File: src/rtl/stack_pkg.sv
// Shared definitions for the stack arbiter slice: operation encoding,
// controller state encoding and default geometry.
package stack_pkg;

  localparam int DATA_W_DEF = 8;
  localparam int DEPTH_DEF  = 256;

  localparam logic OP_PUSH = 1'b0;
  localparam logic OP_POP  = 1'b1;

  typedef enum logic [1:0] {
    S_IDLE,
    S_ACCESS,
    S_RESP
  } state_t;

endpackage

File: src/rtl/stack_arbiter.sv
// Round-robin controller sharing one LIFO stack between two requesters.
// Owns the stack pointer and the full/empty/count status, and sequences
// every push or pop through IDLE -> ACCESS -> RESP against an external
// synchronous single-port RAM (driven through the mem_* ports).
// Ports:
//   clk, rst_n            - clock, asynchronous active-low reset
//   clr                   - synchronous flush of the pointer (IDLE only)
//   req_valid/op/data     - per-requester request (op 0 = push, 1 = pop)
//   req_ready             - one-hot accept, high in the grant cycle
//   rsp_valid/err/data    - one-cycle completion to the granted requester
//   full, empty, count    - occupancy status decoded from the pointer
//   mem_we/addr/wdata     - RAM command
//   mem_rdata             - RAM registered read data
module stack_arbiter
  import stack_pkg::*;
#(
  parameter int  DATA_W = DATA_W_DEF,
  parameter int  DEPTH  = DEPTH_DEF,
  localparam int AW     = $clog2(DEPTH)
) (
  input  logic                clk,
  input  logic                rst_n,
  input  logic                clr,
  input  logic [1:0]          req_valid,
  input  logic [1:0]          req_op,
  input  logic [2*DATA_W-1:0] req_data,
  output logic [1:0]          req_ready,
  output logic [1:0]          rsp_valid,
  output logic                rsp_err,
  output logic [DATA_W-1:0]   rsp_data,
  output logic                full,
  output logic                empty,
  output logic [AW:0]         count,
  output logic                mem_we,
  output logic [AW-1:0]       mem_addr,
  output logic [DATA_W-1:0]   mem_wdata,
  input  logic [DATA_W-1:0]   mem_rdata
);

  localparam logic [AW:0] SP_ONE  = (AW+1)'(1);
  localparam logic [AW:0] SP_FULL = (AW+1)'(DEPTH);

  state_t            state_q, state_d;
  logic [AW:0]       sp_q, sp_d;
  logic [AW:0]       sp_dec;
  logic              last_grant_q, last_grant_d;
  logic              win;
  logic              grant;
  logic              op_err;

  logic              win_p0;
  logic              op_p0;
  logic [DATA_W-1:0] data_p0;
  logic              err_p1;

  assign full   = (sp_q == SP_FULL);
  assign empty  = (sp_q == '0);
  assign count  = sp_q;
  assign sp_dec = sp_q - SP_ONE;

  // With both requesters valid the one that did not win last time goes.
  assign win    = (req_valid == 2'b11) ? ~last_grant_q : req_valid[1];
  assign grant  = (state_q == S_IDLE) && !clr && (|req_valid);
  assign op_err = (op_p0 == OP_PUSH) ? full : empty;

  always_comb begin
    state_d      = state_q;
    sp_d         = sp_q;
    last_grant_d = last_grant_q;
    req_ready    = '0;
    rsp_valid    = '0;
    rsp_err      = 1'b0;
    rsp_data     = '0;
    mem_we       = 1'b0;
    mem_addr     = '0;
    mem_wdata    = '0;
    case (state_q)
      S_IDLE: begin
        if (clr) begin
          sp_d = '0;
        end else if (|req_valid) begin
          req_ready[win] = 1'b1;
          last_grant_d   = win;
          state_d        = S_ACCESS;
        end
      end
      S_ACCESS: begin
        if (!op_err) begin
          if (op_p0 == OP_PUSH) begin
            mem_we    = 1'b1;
            mem_addr  = sp_q[AW-1:0];
            mem_wdata = data_p0;
          end else begin
            mem_addr  = sp_dec[AW-1:0];
          end
        end
        state_d = S_RESP;
      end
      S_RESP: begin
        rsp_valid[win_p0] = 1'b1;
        rsp_err           = err_p1;
        if (!err_p1) begin
          if (op_p0 == OP_POP) begin
            rsp_data = mem_rdata;
            sp_d     = sp_dec;
          end else begin
            sp_d     = sp_q + SP_ONE;
          end
        end
        state_d = S_IDLE;
      end
      default: state_d = S_IDLE;
    endcase
  end

  // Accept stage: control state and latched request attributes.
  always_ff @(posedge clk or negedge rst_n) begin
    if (!rst_n) begin
      state_q      <= S_IDLE;
      sp_q         <= '0;
      last_grant_q <= 1'b1;
      win_p0       <= 1'b0;
      op_p0        <= OP_PUSH;
      err_p1       <= 1'b0;
    end else begin
      state_q      <= state_d;
      sp_q         <= sp_d;
      last_grant_q <= last_grant_d;
      if (grant) begin
        win_p0 <= win;
        op_p0  <= req_op[win];
      end
      // Access stage: error decision frozen for the response cycle.
      if (state_q == S_ACCESS) begin
        err_p1 <= op_err;
      end
    end
  end

  // Push data is never observed before it is captured, so it needs no reset.
  always_ff @(posedge clk) begin
    if (grant) begin
      data_p0 <= win ? req_data[2*DATA_W-1:DATA_W] : req_data[DATA_W-1:0];
    end
  end

endmodule

File: config.mk
export PLATFORM = ihp-sg13g2
export DESIGN_NAME = stack_arbiter
export DESIGN_NICKNAME = d
export VERILOG_FILES = /design/src/rtl/stack_pkg.sv /design/src/rtl/stack_arbiter.sv
export SDC_FILE = /design/constraint.sdc
export NUM_CORES = 1
export LEC_CHECK = 0
export BUFFER_PORTS_ARGS = -buffer_cell sg13g2_buf_2
export CAP_MARGIN = 20
export CORE_MARGIN = 20
export CORE_UTILIZATION = 30
export DETAILED_ROUTE_END_ITERATION = 7
export GPL_TIMING_DRIVEN = 0
export PLACE_DENSITY_LB_ADDON = 0.3
export SYNTH_ARGS = -nofsm -noshare
export SYNTH_HDL_FRONTEND = slang
export SYNTH_SLANG_ARGS = --single-unit
export TNS_END_PERCENT = 20
File: constraint.sdc
create_clock -name clk -period 2.44 [get_ports clk]
set_input_delay 0.488 -clock clk [delete_from_list [all_inputs] [get_ports clk]]
set_output_delay 0.488 -clock clk [all_outputs]
set_load 0.01 [all_outputs]
# Word-level counts from Yosys, hierarchy flattened
# Cells that the tools add are included.
# Widths: inputs -> output; s select.
totals:
  elab_cells: 68
  register_bits: 23
  output_inout_bits: 41
  inputBits: 31
op_classes:
  addsub: 2
  n_lt_le_gt_ge: 4
  n_reduce_logical: 12
  mux: 33
  bitwise_logic: 2
  n_eq_ne: 8
ops:
  columns: ["op", "n"]
  rows:
  - ["$mux 8", 10]
  - ["$mux 9", 3]
  - ["$pmux 9 s2", 1]
  - ["$mux 2", 6]
  - ["$mux 1", 10]
  - ["$add 9x1->9 const B", 1]
  - ["$eq 9x9->1 const B", 1]
  - ["$logic_not 9->1", 1]
  - ["$sub 9x1->9 const B", 1]
  - ["$ne 2x2->1 const B", 3]
  - ["$reduce_and 3->1", 2]
  - ["$eq 2x2->1 const B", 2]
  - ["$logic_and 1x1->1", 4]
  - ["$lt 1x2->1 const B", 2]
  - ["$pmux 2 s2", 1]
  - ["$demux 1 s1", 2]
  - ["$eq 2x1->1 const B", 1]
  - ["$ge 1x1->1 const B", 2]
  - ["$logic_not 2->1", 1]
  - ["$ne 2x1->1 const B", 1]
  - ["$not 1->1", 2]
  - ["$reduce_and 2->1", 1]
  - ["$reduce_bool 2->1", 1]
  - ["$reduce_or 2->1", 1]
  - ["$logic_not 1->1", 1]

# Logic depth before layout (Yosys ltp)
# Gate-level depths: netlist of run 1.
logic_depth:
  depth_word: 9
  mapped_depth: 7
  depth_no_buf: 7

# Least setup slack after synthesis of run 1
# No wires, ideal clock.
synth_timing:
  path_type: "flip-flop to output port"
  startpoint: "register sp_q[0] (netlist: count[0])"
  endpoint: "output mem_addr[4]"
  path_buffers: 1
  path_stages_with_launch: 7
  required_time_ns: 1.952
  slack_ns: 0.902
  t_arrival_ns: 1.050
  cell_sequence: "dfrbpq_1 buf_8 or3_2 nor4_2 a21oi_2 o21ai_1 o21ai_1"
synth_via:
  elab_chain_len: 4
  elab_cells_between_ends: 7
  classes_between: "add/sub (1); eq/ne (1); mux (4); reduce/logical (1)"
synth_rtl:
  columns: ["element", "line_no", "source"]
  rows:
  - ["start: declaration", "stack_arbiter.sv:44", "logic [AW:0] sp_q, sp_d;"]
  - ["start signal: assignment", "stack_arbiter.sv:127", "sp_q <= sp_d;"]
  - ["$sub 9x1->9, or another cell as far along", "stack_arbiter.sv:59", "assign sp_dec = sp_q - SP_ONE;"]
  - ["$mux 8 / $mux 1 (equally long branches)", "stack_arbiter.sv:89, stack_arbiter.sv:64", null]
  - ["$mux 8 *", "stack_arbiter.sv:88", "if (!op_err) begin"]
  - ["$mux 8 *", "stack_arbiter.sv:77", "case (state_q)"]
  - ["end: declaration", "stack_arbiter.sv:35", "output logic [AW-1:0] mem_addr,"]
# Mark *: on every way between the ends. The rest lies on a longest branch, timed or not.

# Worst setup path after layout of run 1
# Ends and elaborated chain as after synthesis.

==> impl_summary.log, run 1 <==
INFO  metric finalHoldViolations = 0
INFO  metric r2r-end = count[6]
INFO  metric cts-buffers-inserted = 5
INFO  metric drt_pass_1_iters = 4
INFO  metric pins_over_their_fanout_limit = 0
INFO  metric min_to = last_grant_q
INFO  metric crit_path_cell_trace = buf_8, buf_1, or3_2, nor4_2, a21oi_2, buf_1, o21ai_1, o21ai_1, buf_2
INFO  metric detailedRoute.firstIterationViolations = 75
INFO  metric cts_root_buffer = buf_4
INFO  metric setup_viol = 0
INFO  metric design.core.area = 9299 sq um
INFO  metric cts_resized = 0
INFO  metric n_fill_cell = 622
INFO  metric clkTransAtPathRegs = 50 ps
INFO  metric tap_cells = 0
INFO  metric initial_core_utilization = a little under a third
INFO  metric port_buffers = 71
INFO  metric synthTopCellsByCount = nand2_1, o21ai_1, dfrbpq_1
INFO  metric grt_pass1_wl = 11820 microns
INFO  metric cts_tree = done
INFO  metric dominantRegCellSynth = dfrbpq_1
INFO  metric mappedNetlistArea = about 2900 sq um
INFO  metric cts_max_path_bufs = 2
INFO  metric globalRouteTotalUtil = 5.494%
INFO  metric placed_cells = 300
INFO  metric path_class = register to output port
INFO  metric placedInstanceArea = 3734 sq um
INFO  metric number_of_global_route_vias_before_repair = 1778
INFO  metric row_count = 25
INFO  metric vias = 1731
INFO  metric worst_ir_drop_vdd = around 3.4 mV
INFO  metric post-route-period-util = 92.33%
INFO  metric cts-hold-fix-buffers = 0
INFO  metric yosys.cell_types.count = 38
INFO  metric reg2reg_from = count[1]
INFO  metric synth-seq-cells = 23
INFO  metric antenna-diode-count = 0
INFO  metric maxSlewHeadroom = slightly below 90%
INFO  metric setup.worst_path.end_class = output port
INFO  metric reg2reg_slack = 1030 ps
INFO  metric max_cap_viol_count = 0
INFO  metric ff_latch_area = 1127 sq um
INFO  metric rsz0062_at_grt = false
INFO  metric critical_path.slowest_cell = dfrbpq_1
INFO  metric hold_path.class = register to register
INFO  metric antenna_violation_net_count_after_detailed_routing = 0
INFO  metric postSynthCellCount = 208
INFO  metric critPathRequiredTime = a little under 2000 ps
INFO  metric outcome = finished clean
INFO  metric wire_per_inst = 25.55 microns
INFO  metric globalRoute.totalOverflow = 0
INFO  metric worst_slew_pin_slew = 333.4 ps
INFO  metric final.setup_skew = 3.964 ps
INFO  metric cp_slowest_stage_delay = between 200 and 250 ps
INFO  metric crit_path_max_fanout = 8
INFO  metric die_h = 139.0 microns
INFO  metric seq_area_frac_synth = between 30% and 40%
INFO  metric timing.hold.worst_path_depth = 1
INFO  metric synthesis.area_per_instance = ~14 sq um
INFO  metric max_freq = 0.4439 GHz
INFO  metric min_period = 2253 ps
INFO  metric synth_area_leaders = dfrbpq_1, o21ai_1, nand2_1
INFO  metric route.final.wire_length = 7818 microns
INFO  metric slew_viol_final = 0
INFO  metric post_route_cells_drive_above_1_share = 31.70%
INFO  metric tritoncts_num_sinks = 23
INFO  metric layout.cells.non_filler = 306
INFO  metric netlist.top_cell.by_area = dfrbpq_1
INFO  metric gp_congestion = 0.5478
INFO  metric die_w = about 140 microns
INFO  metric place_hpwl = ~6400 microns
INFO  metric critPathArrivalTime = ~1800 ps
INFO  metric design.portCount = 72
INFO  metric drt_drc_violations_left = 0
INFO  metric grt_antenna_before_repair = 0
INFO  metric die-area = ~19000 sq um
INFO  metric power_per_cell_area = roughly 400 nW/um^2
INFO  metric ctsHtreeMaxLevel = 2
INFO  metric area_delta_synth_final = 29.77%
INFO  metric post-synth-top-count-cell = nand2_1
INFO  metric final_net_count = 338
INFO  metric synth.top_cell.area_share = 38.36%
INFO  metric critPathLaunchType = register
INFO  metric avgViaCountPerCell = roughly 5.7
INFO  metric timing.hold.worst.start = last_grant_q
INFO  metric fin_area = approximately 3800 sq um
INFO  metric clk-insertion-delay-late = 190 ps
INFO  metric cellLeakagePower = 359.7 nW
INFO  metric multi_input_comb_area = 1573 sq um
INFO  metric logic_depth_of_the_worst_register_to_register_path = 7
INFO  metric ys_warn_count = 1
INFO  metric pin_count_of_the_biggest_net_entering_global_routing = 9
INFO  metric cts_setup_buffers = 0
INFO  metric final.setup.tns = 0 ps
==> worst max-delay path by stage <==
stage                       end  cells past startpoint     start
global placement    mem_addr[4]                      7  count[0]
floorplan           mem_addr[4]                      6  count[0]
CTS                 mem_addr[4]                      9  count[0]
finish              mem_addr[4]                      9  count[0]
global route        mem_addr[4]                      9  count[0]
detailed placement  mem_addr[4]                      9  count[0]
==> state kept, by name, indices dropped and copies added, names as in the netlist <==
signal and flops:
op_p0 1, last_grant_q 1, state_q 2, err_p1 1, win_p0 1, count 9, data_p0 8
==> cell usage in the layout, fill, tap and decap left out, drive strengths merged <==
cell type,Yosys,final
or2,5,5
xor2,1,1
nor4,2,2
tiehi,1,8
a221oi,1,1
mux2,4,4
nor3,7,7
nor2b,5,5
nor2,14,14
buf,11,101
and2,21,21
nand3b,1,1
nand4,6,6
dfrbpq,23,23
or3,2,2
inv,11,12
and3,3,3
nand2,28,28
a21o,9,9
a22oi,9,9
nand3,8,8
o21ai,24,24
nand2b,1,1
a21oi,11,11
==> where the power goes <==
group          internal (mW)  switching, mW
clock                 0.0769         0.0853
sequential             0.654         0.0692
combinational          0.309          0.373
==> logic make-up after synthesis <==
kind of cell,count (synthesis),share of synthesized area (%)
and+or+nand+nor,103,31.81
AOI/OAI and AO/OA,54,18.77
DFF,23,38.36
buffers and inverters,22,7.845
muxes,4,2.471
xor gates and xnor gates,1,0.4942
other,1,0.2471
==> layout make-up <==
| class | instances | share of cell area, % |
|---|---|---|
| Timing Repair Buffer | 85 | 19.56 |
| Sequential cell | 23 | 29.56 |
| Multi-Input combinational cell | 162 | 41.27 |
| Clock inverter | 1 | 0.1428 |
| Inverter | 11 | 1.666 |
| Buffer | 11 | 4.379 |
| Clock buffer | 5 | 1.904 |
| Tie cell | 8 | 1.523 |
==> critical path: cells and delay by family (launching register included) <==
kind | cells | cell delay (ps)
flip-flops | 1 | 230
AND/OR/NAND/NOR | 2 | 450
AO/OA/AOI/OAI | 3 | 360
buffers and inverters | 4 | 530
==> metal layers <==
| layer | GRT usage (%) | vias to the layer above | wire, microns |
|---|---|---|---|
| Metal1 | - | 922 | - |
| Metal3 | 9.360 | 12 | 3722 |
| Metal4 | 0 | 0 | 49 |
| Metal2 | 13.04 | 797 | 4045 |
| Metal5 | 0 | - | 0 |
==> through the flow <==
step	utilization (%)	total power, mW	setup slack (ps)	hold WS [ps]
after floorplan	-	1.168	902.1	293.8
after global placement	39.06	1.385	655.2	305.1
after detailed placement	40.16	1.410	394.5	313.6
after CTS	41.00	1.576	163.7	326.4
after global routing	41.00	1.668	46.44	332.8
final	41.00	1.568	187.1	324.8
(Power assumes the default switching activity.)
==> run 2, diff against run 1 <==
--- a/config.mk
+++ b/config.mk
@@ -5,7 +5,7 @@
 export SDC_FILE = /design/constraint.sdc
 export NUM_CORES = 1
 export LEC_CHECK = 0
-export BUFFER_PORTS_ARGS = -buffer_cell sg13g2_buf_2
+export BUFFER_PORTS_ARGS = -buffer_cell sg13g2_buf_1
 export CAP_MARGIN = 20
 export CORE_MARGIN = 20
 export CORE_UTILIZATION = 30
==> run 2 against run 1 <==
Compared with the run above: clock power about the same; utilization decreased by 1.4 points; via count rose by 0.29%; setup slack improved by 36 ps; clock-buffer cell count unchanged; design area down 3.4%; fmax grew 1.6%; clock skew decreased by 1.8 ps; non-clock buffer count stayed put; critical path type unchanged; critical endpoint unchanged; highest routed layer unchanged.
==> impl_summary.log, run 2 (synthesized netlist as in run 1, its figures left out) <==
INFO  metric outcome = finished clean
INFO  metric worst_slew_pin_slew = 321.1 ps
INFO  metric post_route_cells_drive_above_1_share = 8.497%
INFO  metric timing.hold.worst.start = last_grant_q
INFO  metric whs = roughly 320 ps
INFO  metric critPathLaunchType = register
INFO  metric crit_path_max_fanout = 8
INFO  metric wl_metal4 = 45 microns
INFO  metric setup.worst_path.end_class = output port
INFO  metric path_class = register to output port
INFO  metric cp_slowest_stage_delay = 230 ps
INFO  metric drt_drc_violations_left = 0
INFO  metric critPathMostFrequentCell = buf_1
INFO  metric setup_viol = 0
INFO  metric min_to = last_grant_q
INFO  metric avgViaCountPerCell = 5.673
INFO  metric timing.hold.worst_path_depth = 1
INFO  metric initial_core_utilization = 31.59%
INFO  metric worst_slack = 222.6 ps
INFO  metric crit_path_cell_trace = buf_8, buf_1, or3_2, nor4_2, a21oi_2, buf_1, o21ai_1, o21ai_1, buf_1
INFO  metric pins_over_their_fanout_limit = 0
INFO  metric clkTransAtPathRegs = 50 ps
INFO  metric tap_cells = 0
INFO  metric drt_pass_1_iters = 4
INFO  metric routed-wl-metal3 = 3656 microns
INFO  metric area_delta_synth_final = 25.39%
INFO  metric globalRouteTotalUtil = under 10%
INFO  metric cts_root_buffer = buf_4
INFO  metric r2r-end = count[6]
INFO  metric logic_depth_of_the_worst_register_to_register_path = 7
INFO  metric hold_path.class = register to register
INFO  metric port_buffers = ~70
INFO  metric antenna-diode-count = 0
INFO  metric slew_viol_final = 0
INFO  metric pin_count_of_the_biggest_net_entering_global_routing = 9
INFO  metric globalRoute.totalOverflow = 0
INFO  metric gp_congestion = 0.5463
INFO  metric top_library_cells_by_usage_in_the_layout_fill_and_taps_aside = buf_1, nand2_1, o21ai_1
INFO  metric ctsHtreeMaxLevel = 2
INFO  metric cellLeakagePower = about 360 nW
INFO  metric reg2reg_slack = around 1000 ps
INFO  metric worst_ir_drop_vdd = roughly 2.5 mV
INFO  metric grt_antenna_before_repair = 0
INFO  metric finalHoldViolations = 0
INFO  metric design.core.area = just over 9000 sq um
INFO  metric grt_pass1_wl = 11570 microns
INFO  metric cts_tree = done
INFO  metric rsz0062_at_grt = false
INFO  metric postLayoutCoreUtil = between 30 and 40%
INFO  metric row_count = 25
INFO  metric largest_register_ffs = 9
INFO  metric max_freq = 0.4510 GHz
INFO  metric die_w = 139.0 microns
INFO  metric final_net_count = ~340
INFO  metric reg2reg_from = count[1]
INFO  metric post-place-ws = 446.6 ps
INFO  metric die-area = 19310 sq um
INFO  metric max_cap_viol_count = 0
INFO  metric number_of_global_route_vias_before_repair = 1803
INFO  metric fin_total_pwr = 1.528 mW
INFO  metric critical_path.n_buffers_inverters = 4
INFO  metric detailedRoute.firstIterationViolations = 65
INFO  metric tritoncts_num_sinks = 23
INFO  metric clk-insertion-delay-late = approximately 190 ps
INFO  metric place_hpwl = 6221 microns
INFO  metric critPathArrivalTime = about 1700 ps
INFO  metric final.setup.tns = 0 ps
INFO  metric power_per_cell_area = 414.9 nW/um^2
INFO  metric cts_max_path_bufs = 2
INFO  metric vias = 1736
INFO  metric min_period = between 2000 and 2500 ps
INFO  metric critPathRequiredTime = 1950 ps
INFO  metric die_h = 139.0 microns
INFO  metric route.final.wire_length = around 7500 microns
INFO  metric mostFrequentLayoutCell = buf_1
INFO  metric cts_resized = 0
INFO  metric crit_family = buffers and inverters
INFO  metric design.portCount = 72
INFO  metric post-route-period-util = 90.88%
INFO  metric antenna_violation_net_count_after_detailed_routing = 0
INFO  metric wire_per_inst = 24.48 microns
INFO  metric detail_route.wirelength.metal2 = around 3800 microns
INFO  metric cts_setup_buffers = 0
INFO  metric cts-hold-fix-buffers = 0
INFO  metric maxSlewHeadroom = a little under 90%
INFO  metric cts-buffers-inserted = 5
INFO  metric critical_path.slowest_cell = or3_2
INFO  metric final.setup_skew = 2.183 ps
[run 2: changes by cell type in the layout (fill, tap and decap cells not counted)]
cell,change
buf_1,+71
buf_2,-71
[run 2: worst max path at each step]
stage / depth (start not counted) / slack, ps / startpoint / end
global route: 9 / 80 / count[0] / mem_addr[4]
CTS: 9 / 210 / count[0] / mem_addr[4]
global placement: 7 / 660 / count[0] / mem_addr[4]
finish: 9 / 220 / count[0] / mem_addr[4]
detailed placement: 9 / 450 / count[0] / mem_addr[4]
floorplan: 6 / 900 / count[0] / mem_addr[4]
[run 2: cell type report]
cell class | instances | area (sq um)
fillers | 641 | 5616
multi-input cells | 162 | 1573
flip-flops and latches | 23 | 1127
repair buffers | 85 | 616.9
plain buffers | 11 | 166.9
clock buffers | 5 | 72.58
inverters | 11 | 63.50
tie cells | 8 | 58.06
clock inverters | 1 | 5.443
[run 2: through the flow]
stage          instances  area (sq um)
2_1_floorplan        215          2988
3_3_place_gp         286          3504
3_5_place_dp         300          3605
4_1_cts              306          3683
5_1_grt              306          3683
6_report             306          3683
[run 2: worst reg2reg max path, stage delays in order (launching register included)]
cell and delay (ps):
dfrbpq_1 190, buf_8 80, buf_1 140, nor3_2 230
nand3_1 260, mux2_1 180, a21o_1 120, a21o_1 110
[run 2: metal layers]
| metal | GRT usage, % | part of all wire [%] |
|---|---|---|
| Metal5 | 0 | 0 |
| Metal4 | 0 | 0.60 |
| Metal3 | 9.451 | 49 |
| Metal2 | 12.24 | 51 |
[run 2: power by group]
part	internal [mW]	switching [mW]
registers	0.654	0.0661
clock network	0.0769	0.0844
logic	0.282	0.365
==> run 3, diff against run 2 <==
--- a/config.mk
+++ b/config.mk
@@ -5,6 +5,7 @@
 export SDC_FILE = /design/constraint.sdc
 export NUM_CORES = 1
 export LEC_CHECK = 0
+export ABC_AREA = 1
 export BUFFER_PORTS_ARGS = -buffer_cell sg13g2_buf_1
 export CAP_MARGIN = 20
 export CORE_MARGIN = 20
==> run 3 against run 2 <==
Compared with the run above: critical path depth increased by 1; sequential share of layout area increased by 2.2 points; critical path type unchanged; design area decreased by 6.6%; setup slack improved by 52 ps; total power decreased by 5.7%.
==> impl_summary.log, run 3 <==
INFO  metric cts_setup_buffers = 0
INFO  metric crit_family = simple AND/OR/NAND/NOR gates
INFO  metric global_route.usage.metal2 = 12.93%
INFO  metric max_cap_viol_count = 0
INFO  metric final.setup_skew = 4.939 ps
INFO  metric clkTransAtPathRegs = 50 ps
INFO  metric initial_core_utilization = 31.58%
INFO  metric wire_per_inst = between 20 and 25 microns
INFO  metric hold_path.class = register to register
INFO  metric clk-insertion-delay-late = 190 ps
INFO  metric critPathArrivalTime = 1680 ps
INFO  metric cts_resized = 0
INFO  metric mostFrequentLayoutCell = buf_1
INFO  metric cts_max_path_bufs = 2
INFO  metric globalRouteTotalUtil = 5.294%
INFO  metric postSynthCellCount = 218
INFO  metric critPathLaunchType = register
INFO  metric whs = 307.9 ps
INFO  metric antenna-diode-count = 0
INFO  metric slew_viol_final = 0
INFO  metric antenna_violation_net_count_after_detailed_routing = 0
INFO  metric top_library_cells_by_usage_in_the_layout_fill_and_taps_aside = buf_1, nand2_1, inv_1
INFO  metric cts_tree = done
INFO  metric cp_slowest_stage_delay = 230 ps
INFO  metric largest_register_ffs = 9
INFO  metric mappedNetlistArea = around 2700 sq um
INFO  metric design.core.area = 8578 sq um
INFO  metric drt_drc_violations_left = 0
INFO  metric die-area = ~18000 sq um
INFO  metric ctsHtreeMaxLevel = 2
INFO  metric fin_total_pwr = 1.442 mW
INFO  metric post_route_cells_drive_above_1_share = approximately 4.1%
INFO  metric use_metal3 = under 10%
INFO  metric synthTopCellsByCount = nand2_1, inv_1, nor2_1
INFO  metric area_delta_synth_final = 26.99%
INFO  metric avgViaCountPerCell = between 5 and 6
INFO  metric cts_root_buffer = buf_4
INFO  metric rsz0062_at_grt = false
INFO  metric die_h = 135.0 microns
INFO  metric max_freq = 0.4618 GHz
INFO  metric synth_area_leaders = dfrbpq_1, nand2_1, nor2_1
INFO  metric path_class = register to output port
INFO  metric synth.top_cell.area_share = 41.60%
INFO  metric cts-hold-fix-buffers = 0
INFO  metric setup.worst_path.end_class = output port
INFO  metric final_net_count = 346
INFO  metric globalRoute.totalOverflow = 0
INFO  metric grt_pass1_wl = ~11000 microns
INFO  metric synthesis.area_per_instance = between 10 and 15 sq um
INFO  metric row_count = 24
INFO  metric tap_cells = 0
INFO  metric seq_area_frac_synth = 41.60%
INFO  metric maxSlewHeadroom = 86.36%
INFO  metric port_buffers = 71
INFO  metric drt_pass_1_iters = 4
INFO  metric place_hpwl = 5694 microns
INFO  metric route.final.wire_length = 6866 microns
INFO  metric worst_ir_drop_vdd = 4.369 mV
INFO  metric critical_path.slowest_cell = dfrbpq_1
INFO  metric dominantRegCellSynth = dfrbpq_1
INFO  metric design.portCount = 72
INFO  metric critPathRequiredTime = 1950 ps
INFO  metric min_period = 2166 ps
INFO  metric detailedRoute.firstIterationViolations = 62
INFO  metric worst_slack = 274.5 ps
INFO  metric yosys.cell_types.count = 24
INFO  metric cellLeakagePower = 325.8 nW
INFO  metric synth-seq-cells = 23
INFO  metric critical_path.n_buffers_inverters = 3
INFO  metric pin_count_of_the_biggest_net_entering_global_routing = 9
INFO  metric grt_most_used_layer = Metal2
INFO  metric pins_over_their_fanout_limit = 0
INFO  metric gp_congestion = 0.5371
INFO  metric ys_warn_count = 1
INFO  metric crit_path_max_fanout = 8
INFO  metric post-route-period-util = 88.75%
INFO  metric post-synth-top-count-cell = nand2_1
INFO  metric outcome = finished clean
INFO  metric netlist.top_cell.by_area = dfrbpq_1
INFO  metric setup_viol = 0
INFO  metric tritoncts_num_sinks = 23
INFO  metric worst_slew_pin_slew = 342.1 ps
INFO  metric finalHoldViolations = 0
INFO  metric post-place-ws = 441.5 ps
INFO  metric cts-buffers-inserted = 5
INFO  metric number_of_global_route_vias_before_repair = 1652
INFO  metric final.setup.tns = 0 ps
INFO  metric die_w = 135.0 microns
INFO  metric crit_path_cell_trace = nor2_2, nand3_1, nor3_2, nand3_1, nor2_2, nor2b_2, inv_4, buf_1, nor2b_1, buf_1
INFO  metric power_per_cell_area = 419.1 nW/um^2
INFO  metric vias = approximately 1.6k
INFO  metric grt_antenna_before_repair = 0
INFO  metric global_route.usage.metal4 = 0%
## run 3: cell type report
type                    instances  area (sq um)
fillers                       597          5138
multi-input cells             151          1317
flip-flops and latches         23          1127
repair buffers                 83         602.4
inverters                      37         214.1
clock buffers                   5         72.58
tie cells                       8         58.06
plain buffers                   6         43.55
clock inverters                 1         5.443
## run 3: worst paths after layout
| check | startpoint | to | slack, ps | depth (start not counted) |
|---|---|---|---|---|
| max | count[0] | mem_wdata[0] | 270 | 10 |
| min | data_p0[6] | data_p0[6] | 310 | 2 |
| max reg2reg | count[0] | err_p1 | 1000 | 9 |
| min reg2reg | data_p0[6] | data_p0[6] | 310 | 2 |
| max in group asynchronous | rst_n | count[8] | 1660 | 2 |
| min in group asynchronous | rst_n | count[2] | 730 | 2 |
## run 3: cell families (layout without fill, tap and decap cells)
| family | after synthesis | in the layout | share of synthesized area [%] |
|---|---|---|---|
| AND/OR/NAND/NOR | 103 | 103 | 31.08 |
| AO/OA/AOI/OAI | 44 | 44 | 15.40 |
| buffers and inverters | 43 | 132 | 9.512 |
| flip-flops | 23 | 23 | 41.60 |
| XOR/XNOR | 4 | 4 | 2.144 |
| other | 1 | 8 | 0.2679 |
## run 3: metal layers
layer | vias to the layer above | routed length, microns | share of wire, %
Metal1 | 901 | - | -
Metal2 | 682 | 3626 | 53
Metal4 | 0 | 68 | 0.99
Metal3 | 21 | 3172 | 46
Metal5 | - | 0 | 0
## run 3: through the flow
| step | area [sq um] | instances | utilization, % |
|---|---|---|---|
| after floorplan | 2760 | 225 | - |
| after global placement | 3275 | 296 | 38.18 |
| after detailed placement | 3340 | 305 | 38.94 |
| after CTS | 3418 | 311 | 39.85 |
| after global routing | 3440 | 314 | 40.10 |
| final | 3440 | 314 | 40.10 |
## run 3: where the power goes
| group | switching (mW) | total (mW) | internal (mW) |
|---|---|---|---|
| combinational | 0.349 | 0.571 | 0.221 |
| clock | 0.0854 | 0.163 | 0.0769 |
| sequential | 0.0545 | 0.708 | 0.654 |
| total | 0.489 | 1.44 | 0.952 |
## run 3: worst min-delay path, cell delays in order, from the launching register on
cell and delay [ps]:
dfrbpq_1 170, inv_1 40, a22oi_1 60
